`src/rtl/captura_teclas_onehot.sv`:
```
// -----------------------------------------------------------------------------
// captura_teclas_onehot
//
// Input stage for the 7-input one-hot encoder. Seven raw push-buttons are
// synchronised, debounced as a single vector, and then checked so that only
// a single-key press reaches the encoder. Multi-key presses are flagged as an
// error instead.
//
// Ports
//   clk      in   1  system clock, rising edge
//   rst      in   1  synchronous active-high reset
//   btn      in   7  raw buttons, active-high, btn[6]=A ... btn[0]=G
//   clr      in   1  synchronous clear of sel
//   sel      out  7  registered one-hot selection for encoder inputs A..G
//   valid    out  1  one-cycle pulse when a new single-key press is accepted
//   pressed  out  1  high while the accepted key is still held
//   err      out  1  high while a multi-key condition is active
//   count    out  8  accepted-press counter, wraps 255 -> 0
// -----------------------------------------------------------------------------
module captura_teclas_onehot #(
    parameter int unsigned DEB_CYCLES = 16,
    parameter int unsigned CNT_W      = 16
) (
    input  logic       clk,
    input  logic       rst,
    input  logic [6:0] btn,
    input  logic       clr,
    output logic [6:0] sel,
    output logic       valid,
    output logic       pressed,
    output logic       err,
    output logic [7:0] count
);

    typedef enum logic [1:0] {
        IDLE  = 2'd0,
        PRESS = 2'd1,
        FAULT = 2'd2
    } state_e;

    localparam logic [CNT_W-1:0] CNT_LAST = CNT_W'(DEB_CYCLES - 1);

    // Synchroniser and debounce state
    logic [6:0]       s1_q, s_q;
    logic [6:0]       cand_q, cand_d;
    logic [CNT_W-1:0] cnt_q, cnt_d;
    logic [6:0]       deb_q, deb_d;

    // FSM state and registered outputs
    state_e           state_q, state_d;
    logic [6:0]       sel_q, sel_d;
    logic             valid_q, valid_d;
    logic [7:0]       count_q, count_d;

    logic             deb_zero, deb_onehot;

    // -------------------------------------------------------------------------
    // Debounce next-state. The counter runs while the synchronised sample
    // matches the candidate; any change restarts it. Once it saturates at
    // DEB_CYCLES-1 the candidate is copied to deb on every edge.
    // -------------------------------------------------------------------------
    always_comb begin
        // NOTE: every combinational output gets a default first so no path
        // leaves it unassigned and a latch is never inferred.
        cand_d = cand_q;
        cnt_d  = cnt_q;
        deb_d  = deb_q;
        if (s_q != cand_q) begin
            cand_d = s_q;
            cnt_d  = '0;
        end else if (cnt_q == CNT_LAST) begin
            deb_d  = cand_q;
        end else begin
            cnt_d  = cnt_q + CNT_W'(1);
        end
    end

    assign deb_zero   = (deb_q == 7'd0);
    // Exactly one bit set: non-zero and clearing the lowest set bit leaves 0.
    assign deb_onehot = !deb_zero && ((deb_q & (deb_q - 7'd1)) == 7'd0);

    // -------------------------------------------------------------------------
    // FSM state register plus all other sequential state
    // -------------------------------------------------------------------------
    always_ff @(posedge clk) begin
        // NOTE: sequential state uses non-blocking assignments so every flop
        // samples pre-edge values regardless of statement order.
        if (rst) begin
            s1_q    <= '0;
            s_q     <= '0;
            cand_q  <= '0;
            cnt_q   <= '0;
            deb_q   <= '0;
            state_q <= IDLE;
            sel_q   <= '0;
            valid_q <= 1'b0;
            count_q <= '0;
        end else begin
            s1_q    <= btn;
            s_q     <= s1_q;
            cand_q  <= cand_d;
            cnt_q   <= cnt_d;
            deb_q   <= deb_d;
            state_q <= state_d;
            sel_q   <= sel_d;
            valid_q <= valid_d;
            count_q <= count_d;
        end
    end

    // -------------------------------------------------------------------------
    // FSM next-state logic
    // -------------------------------------------------------------------------
    always_comb begin
        state_d = state_q;
        unique case (state_q)
            IDLE: begin
                if (deb_onehot)     state_d = PRESS;
                else if (!deb_zero) state_d = FAULT;
            end
            PRESS: begin
                // A key swap without passing through zero is treated as a
                // multi-key event, so the encoder never sees an unannounced
                // selection change.
                if (deb_zero)            state_d = IDLE;
                else if (deb_q != sel_q) state_d = FAULT;
            end
            FAULT: begin
                if (deb_zero)       state_d = IDLE;
            end
            default:                state_d = IDLE;
        endcase
    end

    // -------------------------------------------------------------------------
    // FSM output logic (registered next values)
    // -------------------------------------------------------------------------
    always_comb begin
        sel_d   = clr ? 7'd0 : sel_q;
        valid_d = 1'b0;
        count_d = count_q;
        // Acceptance overrides a coincident clr.
        if (state_q == IDLE && deb_onehot) begin
            sel_d   = deb_q;
            valid_d = 1'b1;
            count_d = count_q + 8'd1;
        end
    end

    assign sel     = sel_q;
    assign valid   = valid_q;
    assign count   = count_q;
    assign pressed = (state_q == PRESS);
    assign err     = (state_q == FAULT);

endmodule

```
`config.mk`:
```
export PLATFORM = ihp-sg13g2
export DESIGN_NAME = captura_teclas_onehot
export DESIGN_NICKNAME = d
export VERILOG_FILES = /design/src/rtl/captura_teclas_onehot.sv
export SDC_FILE = /design/constraint.sdc
export NUM_CORES = 1
export LEC_CHECK = 0
export ABC_AREA = 1
export BUFFER_PORTS_ARGS = -buffer_cell sg13g2_buf_2
export CORE_UTILIZATION = 35
export DETAILED_ROUTE_END_ITERATION = 16
export PLACE_DENSITY = 0.63
export SETUP_SLACK_MARGIN = 0.5
export SYNTH_ARGS = -nofsm -noshare
export SYNTH_HDL_FRONTEND = slang
export SYNTH_SLANG_ARGS = --single-unit
```
`constraint.sdc`:
```
create_clock -name clk -period 1.3 [get_ports clk]
set_input_delay 0.325 -clock clk [delete_from_list [all_inputs] [get_ports clk]]
set_output_delay 0.325 -clock clk [all_outputs]
set_load 0.03 [all_outputs]
```
==> impl_metrics.json, run 1 <==
{
  "coreArea_um2": 14000,
  "start_util": 0.361,
  "period_share": 0.982,
  "p_int_uw": 3740,
  "drc": 0,
  "grtUsageTotal": 0.0518,
  "clk_pin_slew_worst_paths_ps": 30,
  "globalRoutemetal3Util": 0.0773,
  "nFillCells": 751,
  "period_needed_ps": 1280,
  "final-setup-viol-count": 0,
  "setup_tns_ps": 0,
  "yosysWarnings": 1,
  "drv_cap": 0,
  "grt_pass1_wl_um": 14100,
  "worst_path_most_repeated_cell": "nor3_2",
  "grt-ovfl-total": 0,
  "crit_arrival_ps": 1480,
  "path_delay_family": "simple AND/OR/NAND/NOR gates",
  "peakVddDrop_mv": 5.78,
  "synthesis.area_um2": 5060,
  "antenna_found_initial": 0,
  "antennaDiodeCount": 0,
  "routed_wl_um": 8680,
  "p_clk_frac": 0.364,
  "cts_buffer_depth": 2,
  "fin_nets": 476,
  "use_metal4": 0,
  "gp_congestion": 0.468,
  "cts_root_buf": "buf_4",
  "final_cells": 479,
  "slew_headroom": 0.921,
  "dp_hpwl_um": 5670,
  "busiest_layer": "Metal2",
  "synth_cells": 291,
  "path_buf_inv": 0,
  "postSynthAreaPerCell_um2": 17.4,
  "dpl_cell_area_um2": 6090,
  "drive_above_1_share": 0.372,
  "violations": "max-fanout violations",
  "dp_worst_setup_slack_ps": -12.0,
  "num_vias": 2280,
  "first_iter_violations": 118,
  "nWellTaps": 0,
  "p_sw_uw": 638,
  "crit_fanout": 4,
  "port_buffers": 27,
  "via_per_inst": 4.76,
  "htree_levels": 4,
  "grt_max_degree": 17,
  "die_area_um2": 24100,
  "cp_slowest_cell": "dfrbpq_2",
  "switching_share": 0.146,
  "grt_pass1_vias": 2340,
  "cts_made_buffers": 17,
  "cp-start-kind": "flip-flop",
  "dieHeight_um": 155,
  "avgRoutedWirePerCell_um": 18.1,
  "ant_nets": 0,
  "grtUsagemetal2": 0.137,
  "skew_ps": 4.34,
  "endpoint_kind": "flip-flop",
  "max_freq_mhz": 784,
  "required_ps": 1510,
  "ios": 28,
  "syn2layout_area_growth_pct": 54.5,
  "rows": 31,
  "synth_cell_types": 25,
  "final_area_um2": 7810,
  "hold_slack_ps": 144,
  "placed_cells": 393,
  "synth_seq_cells": 62,
  "worstSkewPairLatency_ps": 330,
  "cts_tree": "done",
  "seq_area_frac_synth": 0.600,
  "pwr-share-comb": 0.036,
  "drtPass1Iterations": 4,
  "status": "finished with violations",
  "rsz0062_at_grt": "yes",
  "fin_ws_ps": 24.0,
  "min_path_type": "in -> reg",
  "crit_chain": "nand2_2 -> nor3_2 -> nand4_1 -> nor3_2 -> nand4_1 -> nor3_2 -> nand3_1 -> a21oi_1",
  "drv_fanout": 1,
  "cts_sinks": 62,
  "fp.dieW_um": 155,
  "cp_slowest_stage_delay_ps": 190,
  "worst_slew_pin_slew_ps": 199,
  "p_seq_frac": 0.600,
  "powerDensity_nw_per_um2": 560,
  "slew_violations": 0,
  "hold_violations": 0,
  "timing_worst_setup_path_type": "reg -> reg",
  "leakage_uw": 0.449
}
[what timing repair did]
action | in CTS | in global routing
hold buffers | 0 | 0
pin swaps | 15 | 15
setup endpoints to repair | 59 | 59
resized for setup | 109 | 27
setup buffers | 32 | 22
[layout make-up]
class / instances / area [um2] / area share
clock buffers: 30 / 486 / 0.0622
clock inverters: 2 / 10.9 / 0.00139
inverters: 28 / 203 / 0.0260
multi-input cells: 191 / 2120 / 0.272
flip-flops and latches: 62 / 3090 / 0.395
tie cells: 62 / 450 / 0.0576
repair buffers: 104 / 1450 / 0.186
[worst paths after layout]
kind	start	to	slack (ps)	cells past startpoint
worst max register to register	cnt_q[1]	cnt_q[15]	20	8
worst min-delay path	btn[6]	s1_q[6]	140	2
worst max-delay path	cnt_q[1]	cnt_q[15]	20	8
worst min register to register	s1_q[0]	s_q[0]	260	1
[placed cells by master, fill, tap and decap left out]
master | Yosys | final
and2_1 | 2 | 1
a22oi_1 | 2 | 2
nor4_2 | 0 | 5
inv_4 | 1 | 4
dfrbpq_2 | 0 | 29
a221oi_1 | 2 | 2
buf_2 | 2 | 20
dfrbpq_1 | 62 | 33
nand3_1 | 15 | 15
a21oi_2 | 0 | 16
and2_2 | 0 | 1
o21ai_1 | 12 | 12
nor2b_2 | 0 | 4
buf_1 | 7 | 62
nor3_1 | 13 | 2
buf_16 | 0 | 4
nor3_2 | 3 | 14
buf_4 | 0 | 1
nand2b_1 | 1 | 1
buf_8 | 0 | 47
xor2_1 | 8 | 8
nor2_1 | 19 | 9
and3_1 | 1 | 1
tiehi | 1 | 62
inv_8 | 0 | 2
a21oi_1 | 27 | 11
nand4_1 | 3 | 3
nor2_2 | 0 | 10
nand2_1 | 37 | 19
xnor2_1 | 10 | 10
inv_2 | 1 | 2
inv_1 | 26 | 22
nand2_2 | 1 | 19
nor2b_1 | 30 | 26
[synthesized netlist by cell type]
cell type | instances | area (um2)
dfrbpq_1 | 62 | 3040
o21ai_1 | 12 | 109
nand2b_1 | 1 | 9.07
nor4_1 | 5 | 54.4
inv_1 | 26 | 142
inv_4 | 1 | 10.9
xnor2_1 | 10 | 145
xor2_1 | 8 | 116
a22oi_1 | 2 | 21.7
nand4_1 | 3 | 32.7
inv_2 | 1 | 7.26
nand2_1 | 37 | 269
a221oi_1 | 2 | 29.0
buf_2 | 2 | 18.1
nor2_1 | 19 | 138
nor2b_1 | 30 | 272
nor3_2 | 3 | 49.0
buf_1 | 7 | 50.8
and3_1 | 1 | 12.7
a21oi_1 | 27 | 245
nand3_1 | 15 | 136
nand2_2 | 1 | 10.9
nor3_1 | 13 | 118
tiehi | 1 | 7.26
and2_1 | 2 | 18.1
[registers in the layout, indices dropped and copies added, names as in the netlist]
| register | flops |
|---|---|
| deb_q | 7 |
| cnt_q | 16 |
| cand_q | 7 |
| state_q | 2 |
| sel | 7 |
| valid | 1 |
| count | 8 |
| s1_q | 7 |
| s_q | 7 |
[through the flow]
stage | utilization | total power, uW
2_1_floorplan | - | 2720
3_3_place_gp | 0.435 | 2740
3_5_place_dp | 0.435 | 2740
4_1_cts | 0.534 | 4380
5_1_grt | 0.558 | 4530
6_report | 0.558 | 4380
[cells by family (layout without fill, tap and decap cells)]
family,Yosys count,after routing,share of synthesized area
simple gates,130,130,0.221
flops,62,62,0.600
compound gates,43,43,0.0800
buf+inv,37,164,0.0452
xor+xnor,18,18,0.0517
other cells,1,62,0.00143
[power groups by stage]
stage	clock network (uW)	logic, uW	registers [uW]
after floorplan	0	77.3	2640
final	1590	157	2620
after global placement	0	95.7	2640
after CTS	1630	126	2620
after global routing	1730	175	2620
after detailed placement	0	97.3	2650
[metal layers]
metal   routed length (um)  up-vias  share of wire
Metal5                   0        -              0
Metal4                 122        0          0.014
Metal3                3250       25           0.37
Metal2                5310      937           0.61
Metal1                   -     1318              -
Power figures use the tool's default switching activity.
==> run 2: changes to the inputs <==
- CORE_ASPECT_RATIO: default -> 1.2
- SETUP_SLACK_MARGIN: 0.5 -> default
==> impl_metrics.json, run 2 (synthesized netlist as in run 1, its figures left out) <==
{
  "cp_slowest_cell": "dfrbpq_2",
  "final-setup-viol-count": 13,
  "cp_slowest_stage_delay_ps": 190,
  "use_metal4": 0,
  "hold_start": "btn[4]",
  "num_vias": 2108,
  "crit_fanout": 8,
  "drtPass1Iterations": 4,
  "grt_pass1_vias": 2116,
  "cts_root_buf": "buf_4",
  "status": "finished with violations",
  "fin_nets": 439,
  "busiest_layer": "Metal2",
  "globalRoutemetal3Util": 0.0646,
  "path_buf_inv": 5,
  "worstSkewPairLatency_ps": 340,
  "hold_violations": 0,
  "wl_metal4_um": 146,
  "coreArea_um2": 14100,
  "layout_commonest_cell": "tiehi",
  "leakage_uw": 0.492,
  "antenna_found_initial": 0,
  "rsz0062_at_grt": "yes",
  "nFillCells": 855,
  "start_util": 0.360,
  "endpoint_kind": "flip-flop",
  "fp.dieW_um": 145,
  "timing_worst_setup_path_type": "reg -> reg",
  "cts.hold.buffers_added": 0,
  "ant_nets": 0,
  "setup_tns_ps": -497,
  "cts_buffer_depth": 2,
  "crit_chain": "inv_2 -> nand3_1 -> buf_1 -> nor2_1 -> o21ai_1 -> nor2_1 -> nand3_1 -> buf_8 -> buf_8 -> buf_16 -> nand3_1 -> a21oi_2",
  "syn2layout_area_growth_pct": 31.6,
  "grt_max_degree": 17,
  "period_needed_ps": 1360,
  "port_buffers": 27,
  "rows": 34,
  "grt-ovfl-total": 0,
  "min_path_type": "in -> reg",
  "htree_levels": 4,
  "via_per_inst": 4.91,
  "skew_ps": 6.34,
  "dieHeight_um": 167,
  "drv_fanout": 1,
  "first_iter_violations": 97,
  "cp-start-kind": "flip-flop",
  "avgRoutedWirePerCell_um": 17.9,
  "violations": "max-fanout violations, negative setup slack",
  "gp_congestion": 0.468,
  "crit_start": "deb_q[2]",
  "drv_cap": 0,
  "antennaDiodeCount": 0,
  "grtUsagemetal2": 0.128,
  "r2r_start": "deb_q[2]",
  "clk_pin_slew_worst_paths_ps": 30,
  "period_share": 1.05,
  "drc": 0,
  "ios": 28,
  "worst_slew_pin_slew_ps": 199,
  "crit_arrival_ps": 1580,
  "cts_sinks": 62,
  "slew_headroom": 0.920,
  "worst_path_most_repeated_cell": "nand3_1",
  "drive_above_1_share": 0.212,
  "grt_pass1_wl_um": 12500,
  "grtUsageTotal": 0.0462,
  "powerDensity_nw_per_um2": 626,
  "dp_hpwl_um": 5620,
  "fin_ws_ps": -64.6,
  "top_register": "cnt_q",
  "cts_made_buffers": 17,
  "slew_violations": 0,
  "wl_metal2_um": 4550,
  "routed_wl_um": 7690,
  "final_cell_mix": "62 x tiehi, 60 x dfrbpq_1, 33 x buf_2",
  "nWellTaps": 0,
  "max_freq_mhz": 733,
  "required_ps": 1510,
  "wl_metal3_um": 2990,
  "cts_tree": "done",
  "path_delay_family": "simple AND/OR/NAND/NOR gates",
  "die_area_um2": 24100,
  "dp_worst_setup_slack_ps": -23.6,
  "largest_register_ffs": 16,
  "peakVddDrop_mv": 6.32,
  "hold_slack_ps": 140
}
## run 2: per-stage QoR
| stage | instances | util | power (uW) | instance area [um2] |
|---|---|---|---|---|
| floorplan | 352 | - | 2710 | 5500 |
| global placement | 401 | 0.421 | 2730 | 5930 |
| detailed placement | 401 | 0.421 | 2730 | 5930 |
| CTS | 420 | 0.451 | 4210 | 6340 |
| global route | 429 | 0.473 | 4310 | 6660 |
| finish | 429 | 0.473 | 4170 | 6660 |
## run 2: path summary, 6_finish.rpt
check,cells after the start,end,slack [ps]
hold reg to reg,1,s_q[1],250
setup reg to reg,12,sel[5],-60
hold / removal,2,s1_q[4],140
setup / recovery,12,sel[5],-60
## run 2: final cells by class
class | count | area, um2 | share of cell area
tie cells | 62 | 450 | 0.0676
flip-flops and latches | 62 | 3040 | 0.457
inverters | 28 | 174 | 0.0262
repair buffers | 67 | 671 | 0.101
multi-input cells | 191 | 1920 | 0.288
clock buffers | 17 | 392 | 0.0589
clock inverters | 2 | 10.9 | 0.00164
## run 2: where the power goes
part           total (uW)  switching (uW)  internal, uW
Combinational        96.8            60.1          36.6
Sequential           2620            7.65          2610
Clock                1450             519           931
Total                4170             586          3580
## run 2: what timing repair did
action	CTS	global route
endpoints found under the hold margin	0	0
setup buffers	0	10
resized for setup	1	46
pin swaps	1	8
setup endpoints to repair	13	34
## run 2: layer usage
layer | up-vias | part of all wire
Metal1 | 1221 | -
Metal2 | 861 | 0.59
Metal3 | 26 | 0.39
Metal4 | 0 | 0.019
Metal5 | - | 0
==> run 3: changes to the inputs <==
- ABC_AREA: 1 -> default
==> impl_metrics.json, run 3 <==
{
  "first_iter_violations": 172,
  "htree_levels": 4,
  "grtUsageTotal": 0.0455,
  "crit_arrival_ps": 900,
  "timing_worst_setup_path_type": "reg -> out",
  "cts_made_buffers": 17,
  "synth_common_cells": "62 x dfrbpq_1, 49 x nor2b_1, 33 x nor2_1",
  "synth_top_flop_cell": "dfrbpq_1",
  "cp-start-kind": "flip-flop",
  "switching_share": 0.141,
  "slew_headroom": 0.875,
  "drtPass1Iterations": 4,
  "grt_pass1_wl_um": 13500,
  "start_util": 0.357,
  "ant_nets": 0,
  "p_seq_frac": 0.629,
  "synthesis.area_um2": 5570,
  "rsz0062_at_grt": "no",
  "cts_root_buf": "buf_4",
  "final_area_um2": 6730,
  "max_freq_mhz": 819,
  "final_cell_mix": "62 x dfrbpq_1, 62 x tiehi, 49 x nor2b_1",
  "leakage_uw": 0.581,
  "slew_violations": 0,
  "cts_tree": "done",
  "seq_area_frac_synth": 0.545,
  "crit_start": "state_q[0]",
  "cts_sinks": 62,
  "drc": 0,
  "crit_path_end": "pressed",
  "dp_hpwl_um": 6090,
  "r2r_cells": 5,
  "dpl_cell_area_um2": 6310,
  "grt_max_degree": 17,
  "grt_pass1_vias": 2211,
  "dp_worst_setup_slack_ps": 10.5,
  "p_int_uw": 3580,
  "yosys.cell_count.top_type": "dfrbpq_1",
  "antennaDiodeCount": 0,
  "yosysWarnings": 1,
  "syn2layout_area_growth_pct": 20.9,
  "nWellTaps": 0,
  "fp.dieW_um": 150,
  "p_clk_frac": 0.348,
  "synthDominantCellAreaShare": 0.545,
  "num_vias": 2148,
  "worstReg2RegEnd": "count[6]",
  "period_needed_ps": 1220,
  "required_ps": 980,
  "cts_buffer_depth": 2,
  "port_buffers": 27,
  "netlist_top_cells_area": "dfrbpq_1 55%, nor2b_1 8.0%, mux2_1 7.5%, nor2_1 4.3%, xnor2_1 3.6%",
  "antenna_found_initial": 0,
  "r2r_slack_ps": 80,
  "endpoint_kind": "primary output",
  "final-setup-viol-count": 0,
  "ios": 28,
  "rows": 36,
  "peakVddDrop_mv": 12.0,
  "coreArea_um2": 15600,
  "pwr-share-comb": 0.024,
  "hold_violations": 0,
  "status": "finished with violations",
  "dieHeight_um": 173,
  "clk_pin_slew_worst_paths_ps": 30,
  "placed_cells": 401,
  "fin_nets": 430,
  "gp_congestion": 0.464,
  "final_cells": 420,
  "die_area_um2": 26000,
  "nFillCells": 964,
  "synth_seq_cells": 62,
  "routed_wl_um": 7980,
  "cts.hold.buffers_added": 0,
  "largest_register_ffs": 16,
  "violations": "max-fanout violations",
  "top_register": "cnt_q",
  "fin_ws_ps": 78.8,
  "synth_cell_types": 27,
  "grt-ovfl-total": 0,
  "avgRoutedWirePerCell_um": 19.0,
  "worst_slew_pin_slew_ps": 314,
  "synth_area_leader_cell": "dfrbpq_1",
  "min_path_type": "in -> reg",
  "r2r_start": "count[2]",
  "drv_fanout": 1,
  "p_sw_uw": 587,
  "post-cts-setup-buffers": 0,
  "postSynthAreaPerCell_um2": 18.2,
  "drv_cap": 0,
  "via_per_inst": 5.11,
  "period_share": 0.939,
  "skew_ps": 4.16,
  "worstSkewPairLatency_ps": 320,
  "final_core_util": 0.431,
  "synth_cells": 306,
  "powerDensity_nw_per_um2": 619,
  "drive_above_1_share": 0.131,
  "setup_tns_ps": 0,
  "crit_fanout": 5
}
-- run 3: changes by cell type in the layout (fill, tap and decap cells not counted), moves of 5 or more --
| cell | before | now |
|---|---|---|
| mux2_1 | 0 | 23 |
| nand2_1 | 30 | 10 |
| inv_1 | 26 | 13 |
| nor2b_1 | 29 | 49 |
| nand2_2 | 8 | 0 |
| a21oi_1 | 23 | 5 |
| nor2_2 | 6 | 1 |
| nor3_2 | 8 | 2 |
| xor2_1 | 8 | 14 |
| buf_1 | 29 | 17 |
| nor2_1 | 13 | 33 |
| nand4_1 | 3 | 12 |
-- run 3: cell families after synthesis --
family,synth area share
muxes,0.0749
other,0.00130
AOI/OAI and AO/OA,0.0290
xor gates and xnor gates,0.0730
DFF,0.545
buffers and inverters,0.0329
and+or+nand+nor,0.244
-- run 3: worst min path at each step --
stage,startpoint,end,slack [ps],depth (start not counted)
3_5_place_dp,s1_q[4],s_q[4],250,1
3_3_place_gp,s1_q[1],s_q[1],250,1
6_report,btn[1],s1_q[1],150,2
5_1_grt,btn[2],s1_q[2],120,2
2_1_floorplan,s1_q[0],s_q[0],250,1
4_1_cts,btn[2],s1_q[2],130,2
-- run 3: final cells by class --
class                           instances  area (um2)  area share
Timing Repair Buffer                   48         415      0.0617
Multi-Input combinational cell        218        2370       0.352
Sequential cell                        62        3040       0.451
Inverter                               11        59.9     0.00889
Clock buffer                           17         392      0.0582
Tie cell                               62         450      0.0668
Clock inverter                          2        10.9     0.00162
-- run 3: stage by stage --
stage	power [uW]	hold slack, ps
finish	4170	151
global route	4310	118
CTS	4210	134
detailed placement	2740	250
global placement	2740	248
floorplan	2710	246
-- run 3: repair_timing --
action / 4_1_cts / 5_1_grt
pin swaps: 0 / 1
gates resized for setup: 1 / 3
endpoints found under the setup margin: 2 / 18
-- run 3: metal layers --
| metal | global-route usage | wire [um] | vias up |
|---|---|---|---|
| Metal1 | - | - | 1240 |
| Metal2 | 0.116 | 4390 | 864 |
| Metal3 | 0.0697 | 3320 | 44 |
| Metal4 | 0.000843 | 262 | 0 |
| Metal5 | 0 | 0 | - |
-- run 3: critical path: stages (launching register included) --
cell      delay [ps]
dfrbpq_1         220
nor2b_1          190
buf_2            160
-- run 3: power by group through the flow --
stage	sequential [uW]	combinational [uW]	clock (uW)
floorplan	2640	68.6	0
global placement	2640	93.3	0
detailed placement	2640	94.7	0
CTS	2620	95.1	1490
global route	2620	114	1580
finish	2620	98.6	1450
